[config.mk]
export PLATFORM = ihp-sg13g2
export DESIGN_NAME = satd_sequencer
export DESIGN_NICKNAME = d
export VERILOG_FILES = /design/src/rtl/satd_pkg.sv /design/src/rtl/satd_delay_line.sv /design/src/rtl/satd_sequencer.sv
export SDC_FILE = /design/constraint.sdc
export NUM_CORES = 1
export LEC_CHECK = 0
export BUFFER_PORTS_ARGS = -buffer_cell sg13g2_buf_4
export CAP_MARGIN = 20
export CORE_UTILIZATION = 40
export CTS_CLUSTER_DIAMETER = 200
export DETAILED_ROUTE_END_ITERATION = 12
export HOLD_SLACK_MARGIN = 0.02
export SYNTH_ARGS = -nofsm -noshare
export SYNTH_HDL_FRONTEND = slang
export SYNTH_SLANG_ARGS = --single-unit
[constraint.sdc]
create_clock -name clk -period 1.1 [get_ports clk]
set_input_delay 0.165 -clock clk [delete_from_list [all_inputs] [get_ports clk]]
set_output_delay 0.165 -clock clk [all_outputs]
set_load 0.005 [all_outputs]
[src/rtl/satd_pkg.sv]
`default_nettype none
// +----------------------------------------------------------------------+
// | Module   : satd_pkg                                                  |
// | Purpose  : Shared types and default constants for the SATD block     |
// |            sequencer (state encoding, latencies, index width).       |
// | Revision : 1.0 - initial release                                     |
// +----------------------------------------------------------------------+
package satd_pkg;

  // Sequencer states; encoding is fixed so other blocks may decode it.
  typedef enum logic [2:0] {
    IDLE    = 3'd0,
    LOAD    = 3'd1,
    DRAIN_H = 3'd2,
    VERT    = 3'd3,
    DRAIN_V = 3'd4,
    DONE    = 3'd5
  } satd_state_t;

  localparam int SATD_HT_LAT = 2;
  localparam int SATD_VT_LAT = 2;
  localparam int SATD_ROWS   = 8;
  localparam int SATD_IDX_W  = 4;

endpackage : satd_pkg
`default_nettype wire

[src/rtl/satd_delay_line.sv]
`default_nettype none
// +----------------------------------------------------------------------+
// | Module   : satd_delay_line                                           |
// | Purpose  : 1-bit shift register delaying an enable by DEPTH cycles;  |
// |            synchronously cleared by rst so an aborted block leaves   |
// |            no stale pulses in flight.                                |
// | Revision : 1.0 - initial release                                     |
// +----------------------------------------------------------------------+
module satd_delay_line #(
  parameter int DEPTH = 2
) (
  input  logic clk,
  input  logic rst,
  input  logic din_i,
  output logic dout_o
);

  logic [DEPTH-1:0] sr_q;

  generate
    if (DEPTH == 1) begin : g_single
      // Single-stage delay: one register.
      always_ff @(posedge clk) begin
        if (rst) sr_q <= 1'b0;
        else     sr_q <= din_i;
      end
    end else begin : g_chain
      // Multi-stage delay: shift toward the MSB, output from the MSB.
      always_ff @(posedge clk) begin
        if (rst) sr_q <= '0;
        else     sr_q <= {sr_q[DEPTH-2:0], din_i};
      end
    end
  endgenerate

  assign dout_o = sr_q[DEPTH-1];

endmodule : satd_delay_line
`default_nettype wire

[src/rtl/satd_sequencer.sv]
`default_nettype none
// +----------------------------------------------------------------------+
// | Module   : satd_sequencer                                            |
// | Purpose  : Control FSM that walks one 8x8 SATD block through the     |
// |            diff / H-Hadamard / transpose / V-Hadamard / abs-sum      |
// |            datapath, producing delay-aligned stage enables and a     |
// |            one-cycle done pulse.                                     |
// | Options  : SATD_BLK_CNT_EN adds a 16-bit completed-block counter.    |
// | Revision : 1.0 - initial release                                     |
// +----------------------------------------------------------------------+
module satd_sequencer
  import satd_pkg::*;
#(
  parameter int ROWS   = SATD_ROWS,
  parameter int HT_LAT = SATD_HT_LAT,
  parameter int VT_LAT = SATD_VT_LAT
) (
  input  logic                  clk,
  input  logic                  rst,
  input  logic                  start_i,
  output logic                  ready_o,
  output logic [SATD_IDX_W-1:0] row_idx_o,
  output logic                  ena_diff_o,
  output logic                  ena_ht_h_o,
  output logic                  sel_ht_h_o,
  output logic                  tbuf_wr_o,
  output logic [SATD_IDX_W-1:0] tbuf_wr_row_o,
  output logic                  tbuf_rd_o,
  output logic [SATD_IDX_W-1:0] tbuf_rd_col_o,
  output logic                  ena_ht_v_o,
  output logic                  ena_sum_o,
  output logic                  rst_sum_o,
`ifdef SATD_BLK_CNT_EN
  output logic [15:0]           blk_count_o,
`endif
  output logic                  done_o
);

  // Terminal counts; counters stop one short of ROWS / VT_LAT.
  localparam logic [SATD_IDX_W-1:0] c_ROW_LAST = SATD_IDX_W'(ROWS - 1);
  localparam logic [SATD_IDX_W-1:0] c_VT_LAST  = SATD_IDX_W'(VT_LAT - 1);

  satd_state_t           state_q, state_d;
  logic [SATD_IDX_W-1:0] cnt_q, cnt_d;
  logic [SATD_IDX_W-1:0] wr_row_q, wr_row_d;
  logic                  w_tbuf_wr;
  logic                  w_sum_dly;

  // Align the transpose-buffer write with the horizontal transform output.
  satd_delay_line #(.DEPTH(HT_LAT)) u_dly_wr (
    .clk    (clk),
    .rst    (rst),
    .din_i  (ena_ht_h_o),
    .dout_o (w_tbuf_wr)
  );

  // Align the accumulate enable with the vertical transform output.
  satd_delay_line #(.DEPTH(VT_LAT)) u_dly_sum (
    .clk    (clk),
    .rst    (rst),
    .din_i  (ena_ht_v_o),
    .dout_o (w_sum_dly)
  );

  // State, phase counter and write-row register.
  always_ff @(posedge clk) begin
    if (rst) begin
      state_q  <= IDLE;
      cnt_q    <= '0;
      wr_row_q <= '0;
    end else begin
      state_q  <= state_d;
      cnt_q    <= cnt_d;
      wr_row_q <= wr_row_d;
    end
  end

  // Write row advances per write and wraps so each block starts at row 0.
  always_comb begin
    wr_row_d = wr_row_q;
    if (state_q == IDLE)
      wr_row_d = '0;
    else if (w_tbuf_wr)
      wr_row_d = (wr_row_q == c_ROW_LAST) ? '0 : wr_row_q + 1'b1;
  end

  // Next-state logic and Moore output decode.
  always_comb begin
    state_d       = state_q;
    cnt_d         = cnt_q;
    ready_o       = 1'b0;
    rst_sum_o     = 1'b0;
    ena_diff_o    = 1'b0;
    ena_ht_h_o    = 1'b0;
    sel_ht_h_o    = 1'b0;
    row_idx_o     = '0;
    tbuf_rd_o     = 1'b0;
    tbuf_rd_col_o = '0;
    ena_ht_v_o    = 1'b0;
    done_o        = 1'b0;
    case (state_q)
      IDLE: begin
        ready_o   = 1'b1;
        rst_sum_o = 1'b1;
        if (start_i) begin
          state_d = LOAD;
          cnt_d   = '0;
        end
      end
      LOAD: begin
        ena_diff_o = 1'b1;
        ena_ht_h_o = 1'b1;
        row_idx_o  = cnt_q;
        sel_ht_h_o = (cnt_q == '0);
        if (cnt_q == c_ROW_LAST) begin
          state_d = DRAIN_H;
          cnt_d   = '0;
        end else begin
          cnt_d = cnt_q + 1'b1;
        end
      end
      DRAIN_H: begin
        // The last delayed write closes the horizontal drain.
        cnt_d = '0;
        if (w_tbuf_wr && (wr_row_q == c_ROW_LAST))
          state_d = VERT;
      end
      VERT: begin
        tbuf_rd_o     = 1'b1;
        ena_ht_v_o    = 1'b1;
        tbuf_rd_col_o = cnt_q;
        if (cnt_q == c_ROW_LAST) begin
          state_d = DRAIN_V;
          cnt_d   = '0;
        end else begin
          cnt_d = cnt_q + 1'b1;
        end
      end
      DRAIN_V: begin
        if (cnt_q == c_VT_LAST) begin
          state_d = DONE;
          cnt_d   = '0;
        end else begin
          cnt_d = cnt_q + 1'b1;
        end
      end
      DONE: begin
        done_o  = 1'b1;
        state_d = IDLE;
      end
      default: state_d = IDLE;
    endcase
  end

  assign tbuf_wr_o     = w_tbuf_wr;
  assign tbuf_wr_row_o = wr_row_q;
  // Sum must hold while done is presented.
  assign ena_sum_o     = w_sum_dly && (state_q != DONE);

`ifdef SATD_BLK_CNT_EN
  logic [15:0] blk_count_q;

  // Completed-block counter, wraps naturally at 16 bits.
  always_ff @(posedge clk) begin
    if (rst)                  blk_count_q <= '0;
    else if (state_q == DONE) blk_count_q <= blk_count_q + 16'd1;
  end

  assign blk_count_o = blk_count_q;
`endif

endmodule : satd_sequencer
`default_nettype wire

==> impl_metrics.csv, run 1 <==
group,metric,value,unit
logic_synthesis,ys.flop_type,"dfrbpq_1",
detailed_routing,metal2_length,1520,um
global_route,grt_overflow_total,0,
layout,final_util,0.557,
logic_synthesis,yosysMostFrequentCell,"dfrbpq_1",
sta,rsz0062_at_grt,"yes",
floorplanning,ios,25,
layout,nFillCells,212,
global_route,grt_usage,0.0473,
clocking,numCtsBuffers,5,
floorplanning,rows,16,
detailed_routing,viasPerCell,4.93,
placement,dpl.hpwl,2310,um
worst_setup_path,path_cells,"nor2b_2 > nor2b_2 > and2_1 > buf_4",
logic_synthesis,synth_area_leaders,"dfrbpq_1 47%, and2_1 6.9%, nor2_1 5.1%, nor2b_1 3.5%, a21oi_1 2.9%",
placement,place.gp.congestion,0.490,
power,ir_drop,0.00262,V
detailed_routing,vias,729,
power,p_seq_frac,0.711,
placement,pre_cts_ws,0.129,ns
sta,final_max_slew_viol_count,0,
sta,fin_crit,1.07,ns
logic_synthesis,syn_area,1570,sq um
clocking,clock_sinks,15,
clocking,path_clk_slew,0.05,ns
floorplanning,die-area,9530,sq um
layout,drive_gt1_frac,0.257,
detailed_routing,wirelength,2870,um
logic_synthesis,synthCells,100,
detailed_routing,metal3RoutedLength,1320,um
floorplanning,dieWidth,97.6,um
power,switching_share,0.160,
power,p_per_area,506,nW/um^2
sta,worst_pin_slew,0.199,ns
detailed_routing,drtPass1Iterations,4,
floorplanning,initial_core_util,0.419,
power,power_frac_comb,0.089,
worst_setup_path,worstSetupEndpointType,"primary output",
sta,clock_skew,0.00371,ns
worst_setup_path,path_class,"reg -> out",
worst_setup_path,cp_common_cell,"nor2b_2",
sta,drv_fanout,0,
worst_setup_path,worstPathArrival,0.91,ns
clocking,cts_tree,"built",
floorplanning,n_tap_cell,0,
worst_setup_path,cp-start-kind,"flop",
global_route,antenna_found_initial,0,
clocking,worstSkewPairLatency,0.18,ns
detailed_routing,dr_wl_metal4,21,um
floorplanning,die_y,97.6,um
sta,fin_ws,0.0291,ns
floorplanning,core_area,3740,sq um
logic_synthesis,synth_cell_types,27,
worst_setup_path,cp_max_fo,8,
clocking,cts.hold.buffers_added,0,
layout,diodes,0,
run,maxCapViolations,0,
logic_synthesis,synth_top_cell_by_area,"dfrbpq_1",
sta,slew_headroom,0.921,
power,power_switching,0.169,mW
global_route,grt_pass1_wl,4770,um
power,clkPwrFrac,0.200,
detailed_routing,drtIter0Drc,67,
sta,final-setup-viol-count,0,
global_route,grt_pass1_vias,747,
logic_synthesis,synth_top_cell_area_share,0.469,
logic_synthesis,ys_warn_count,1,
worst_setup_path,crit_path_max_incr_delay,0.20,ns
detailed_routing,ant_nets,0,
detailed_routing,drc,0,
detailed_routing,avgRoutedWirePerCell,19.4,um
layout,num-nets-final,152,
placement,io_buffers,24,
clocking,cts_root_buffer,"buf_2",
worst_setup_path,critPathRequiredTime,0.94,ns
logic_synthesis,ys_seq_area_frac,0.469,
sta,whs,0.140,ns
sta,fin_crit_sh,0.974,
logic_synthesis,synthTopCellsByCount,"15 x dfrbpq_1, 12 x and2_1, 11 x nor2_1",
logic_synthesis,ys_ff_latch,15,
logic_synthesis,syn_area_per_cell,15.7,sq um
clocking,cts_buffer_depth,2,
global_route,grt_max_degree,9,
min_path,min_path_type,"in -> reg",
power,p_leak,116,nW
sta,hold_viol,0,
power,cell_internal_pwr,0.887,mW
worst_setup_path,crit_slowest_cell,"dfrbpq_2",
clocking,cts_htree_levels,2,
sta,max_freq,934,MHz
status,status,"finished clean",
layout,area_growth,33.0,%
-- cell usage in the layout (no fill, tap or decap), types with 3 or more instances in the layout --
master	instances
buf_2	6
inv_1	5
nor2b_2	3
and2_1	12
tiehi	15
nor3_1	4
nor2b_1	5
nand3_1	5
buf_1	10
o21ai_1	4
buf_4	23
dfrbpq_1	13
nor2_1	11
nand2_1	6
a21oi_1	5
-- per-stage QoR --
step           setup TNS (ns)  power, mW  area (sq um)  std cells
6_report                    0       1.06          2080        148
3_5_place_dp                0      0.843          1980        138
3_3_place_gp                0      0.842          1980        138
2_1_floorplan               0      0.809          1670        114
5_1_grt                -0.400       1.10          2080        148
4_1_cts                     0       1.06          2050        146
-- final timing paths --
path	start	to	slack (ns)	depth (start not counted)
hold reg to reg	u_dly_sum.sr_q[0]	u_dly_sum.sr_q[1]	0.26	1
setup / recovery	state_q[0]	row_idx_o[1]	0.03	4
hold / removal	rst	u_dly_wr.sr_q[1]	0.14	2
setup reg to reg	state_q[0]	cnt_q[0]	0.09	6
-- repair_timing --
item                                    CTS  global route
endpoints found under the setup margin   11            13
pin swaps                                 0             2
setup buffers                             2             2
resized for setup                         2             4
-- per-layer routing --
metal	GRT usage	part of all wire
Metal2	0.123	0.53
Metal3	0.0731	0.46
Metal4	0	0.0073
Metal5	0	0
-- logic make-up (layout without fill, tap and decap cells) --
family | count (synthesis) | in the layout | synth area share
AND/OR/NAND/NOR | 55 | 55 | 0.319
flip-flops | 15 | 15 | 0.469
AO/OA/AOI/OAI | 12 | 12 | 0.0752
buffers and inverters | 11 | 45 | 0.0706
XOR/XNOR | 4 | 4 | 0.0370
multiplexers | 2 | 2 | 0.0243
other | 1 | 15 | 0.00463
-- sequential cells by signal, indices dropped and copies added, names as in the netlist --
| name | count |
|---|---|
| u_dly_wr.sr_q | 2 |
| u_dly_sum.sr_q | 2 |
| cnt_q | 4 |
| tbuf_wr_row_o | 4 |
| state_q | 3 |
-- critical path, delay by kind of cell, from the launching register on --
| kind | cells | cell delay [ns] |
|---|---|---|
| DFF | 1 | 0.20 |
| and+or+nand+nor | 3 | 0.44 |
| buffers and inverters | 1 | 0.09 |
-- power by group through the flow --
| stage | clock network, mW | logic (mW) | registers, mW |
|---|---|---|---|
| after floorplan | 0 | 0.0480 | 0.761 |
| after global placement | 0 | 0.0818 | 0.760 |
| after detailed placement | 0 | 0.0829 | 0.761 |
| after CTS | 0.220 | 0.0861 | 0.751 |
| after global routing | 0.248 | 0.102 | 0.750 |
| final | 0.212 | 0.0934 | 0.751 |
-- cell type report --
class / instances / area [sq um] / area share
Inverter: 4 / 21.8 / 0.0104
Timing Repair Buffer: 35 / 439 / 0.211
Clock buffer: 5 / 45.4 / 0.0218
Clock inverter: 1 / 5.44 / 0.00261
Multi-Input combinational cell: 73 / 726 / 0.348
Tie cell: 15 / 109 / 0.0522
Sequential cell: 15 / 738 / 0.354
Note: power is estimated with default switching activity, not from simulation.
==> run 2, diff against run 1 <==
Settings changed: CELL_PAD_IN_SITES_DETAIL_PLACEMENT set to 1, CELL_PAD_IN_SITES_GLOBAL_PLACEMENT set to 1, PLACE_DENSITY_LB_ADDON set to 0.1, SLEW_MARGIN set to 30.
==> run 2 against run 1 <==
The flow now finishes with violations (negative setup slack). Routed wire length grew 27%. Total power grew 1.3%. Critical path depth grew 1. Clock power grew 4%. Utilization grew 1.3 points. Via count grew 10%. Worst setup slack lost 0.034 ns. Register-to-register slack is essentially flat. Sequential share of layout area shrank 0.81 points. Die area is the same. Flip-flop and latch count is the same. Sequential power is essentially flat.
==> impl_metrics.csv, run 2 (synthesized netlist as in run 1, its figures left out) <==
group,metric,value,unit
status,status,"finished with violations",
status,violations,"negative setup slack",
global_route,grt_pass1_wl,5710,um
worst_setup_path,cp-start-kind,"flop",
detailed_routing,ant_nets,0,
layout,multi_input_area,722,sq um
worst_setup_path,crit_path_max_incr_delay,0.20,ns
worst_setup_path,cp_max_fo,7,
placement,dpl.hpwl,2650,um
floorplanning,die_y,97.6,um
layout,seq_area,738,sq um
global_route,grt_pass1_vias,851,
floorplanning,die-area,9530,sq um
worst_setup_path,worstSetupEndpointType,"primary output",
clocking,worstSkewPairLatency,0.19,ns
layout,area_growth,36.1,%
floorplanning,n_tap_cell,0,
sta,slew_headroom,0.906,
detailed_routing,wirelength,3660,um
run,maxCapViolations,0,
sta,fin_ws,-0.00497,ns
detailed_routing,top_layer_used,"Metal4",
clocking,clock_sinks,15,
clocking,cts_tree,"built",
sta,final_max_slew_viol_count,0,
layout,diodes,0,
sta,hold_viol,0,
power,ir_drop,0.00348,V
worst_setup_path,path_buf_inv,2,
worst_setup_path,crit_slowest_cell,"dfrbpq_1",
detailed_routing,drtPass1Iterations,4,
floorplanning,core_area,3740,sq um
placement,io_buffers,24,
placement,pre_cts_ws,0.106,ns
detailed_routing,viasPerCell,5.21,
layout,layout_common_cells,"22 x buf_4, 16 x buf_1, 15 x tiehi, 13 x dfrbpq_1, 11 x nor2_1",
layout,drive_gt1_frac,0.253,
layout,nFillCells,282,
detailed_routing,drc,0,
clocking,cts_root_buffer,"buf_2",
floorplanning,rows,16,
worst_setup_path,critPathRequiredTime,0.94,ns
floorplanning,initial_core_util,0.419,
global_route,antenna_found_initial,0,
detailed_routing,dr_wl_metal4,192,um
sta,max_freq,905,MHz
layout,final_common_cell,"buf_4",
power,p_total,1.07,mW
worst_setup_path,rrSetupSlack,0.09,ns
power,p_per_area,501,nW/um^2
detailed_routing,avgRoutedWirePerCell,23.7,um
clocking,cts_buffer_depth,2,
layout,num-nets-final,158,
worst_setup_path,cp_num_cells,5,
detailed_routing,metal3RoutedLength,1390,um
floorplanning,ios,25,
placement,place.gp.congestion,0.452,
worst_setup_path,path_cells,"nor2b_2 > buf_1 > and2_2 > and2_2 > buf_8",
sta,worst_pin_slew,0.236,ns
clocking,cts_htree_levels,2,
detailed_routing,vias,802,
clocking,numCtsBuffers,5,
layout,fin_cells,154,
worst_setup_path,worstPathArrival,0.94,ns
sta,fin_crit,1.10,ns
global_route,grt_max_degree,9,
worst_setup_path,path_class,"reg -> out",
worst_setup_path,critPathTopFamily,"simple AND/OR/NAND/NOR gates",
placement,dp_cells,139,
worst_setup_path,cp_common_cell,"and2_2",
global_route,grt_overflow_total,0,
sta,drv_fanout,0,
clocking,cts.hold.buffers_added,0,
sta,final-setup-viol-count,1,
global_route,grt_usage,0.0588,
power,p_leak,94.6,nW
sta,fin_crit_sh,1.00,
min_path,whs_path_depth,2,
worst_setup_path,r2r.worst_path.cells,5,
detailed_routing,drtIter0Drc,76,
clocking,path_clk_slew,0.05,ns
sta,clock_skew,0.00693,ns
min_path,min_path_type,"in -> reg",
sta,rsz0062_at_grt,"yes",
floorplanning,dieWidth,97.6,um
detailed_routing,metal2_length,2080,um
==> run 2: worst register-to-register path, stage by stage (launching register included) <==
cell and delay [ns]:
dfrbpq_1 0.19, buf_2 0.12, o21ai_1 0.16, nor2b_2 0.18, mux2_1 0.12, and4_1 0.14
==> run 2: metrics by stage <==
stage          setup TNS [ns]  hold WS (ns)  utilization  area [sq um]
6_report             -0.00497         0.129        0.570          2130
5_1_grt                -0.972         0.104        0.570          2130
4_1_cts              -0.00268         0.116        0.555          2080
3_5_place_dp                0         0.251        0.531          1990
3_3_place_gp                0         0.251        0.531          1990
2_1_floorplan               0         0.246            -          1670
==> run 2: layout make-up <==
| cell class | count | share of cell area |
|---|---|---|
| Clock buffer | 5 | 0.0213 |
| Inverter | 4 | 0.0102 |
| Sequential cell | 15 | 0.346 |
| Multi-Input combinational cell | 73 | 0.338 |
| Timing Repair Buffer | 41 | 0.230 |
| Clock inverter | 1 | 0.00255 |
| Tie cell | 15 | 0.0510 |
==> run 2: worst paths after layout <==
path	startpoint	endpoint
max	state_q[0]	tbuf_rd_col_o[1]
min	rst	cnt_q[1]
max reg2reg	state_q[0]	cnt_q[2]
min reg2reg	u_dly_wr.sr_q[0]	u_dly_wr.sr_q[1]
==> run 2: repair_timing <==
item                       CTS  global route
setup buffers                4             5
resized for setup            5             3
pin swaps                    0             2
setup endpoints to repair   17            15
==> run 2: power breakdown <==
part | internal [mW] | switching (mW)
sequential | 0.745 | 0.00438
combinational | 0.0485 | 0.0504
clock | 0.0926 | 0.129
==> run 2: metal layers <==
| metal | up-vias | global-route usage |
|---|---|---|
| Metal4 | 0 | 0.00526 |
| Metal3 | 28 | 0.0824 |
| Metal5 | - | 0 |
| Metal2 | 343 | 0.158 |
| Metal1 | 431 | - |
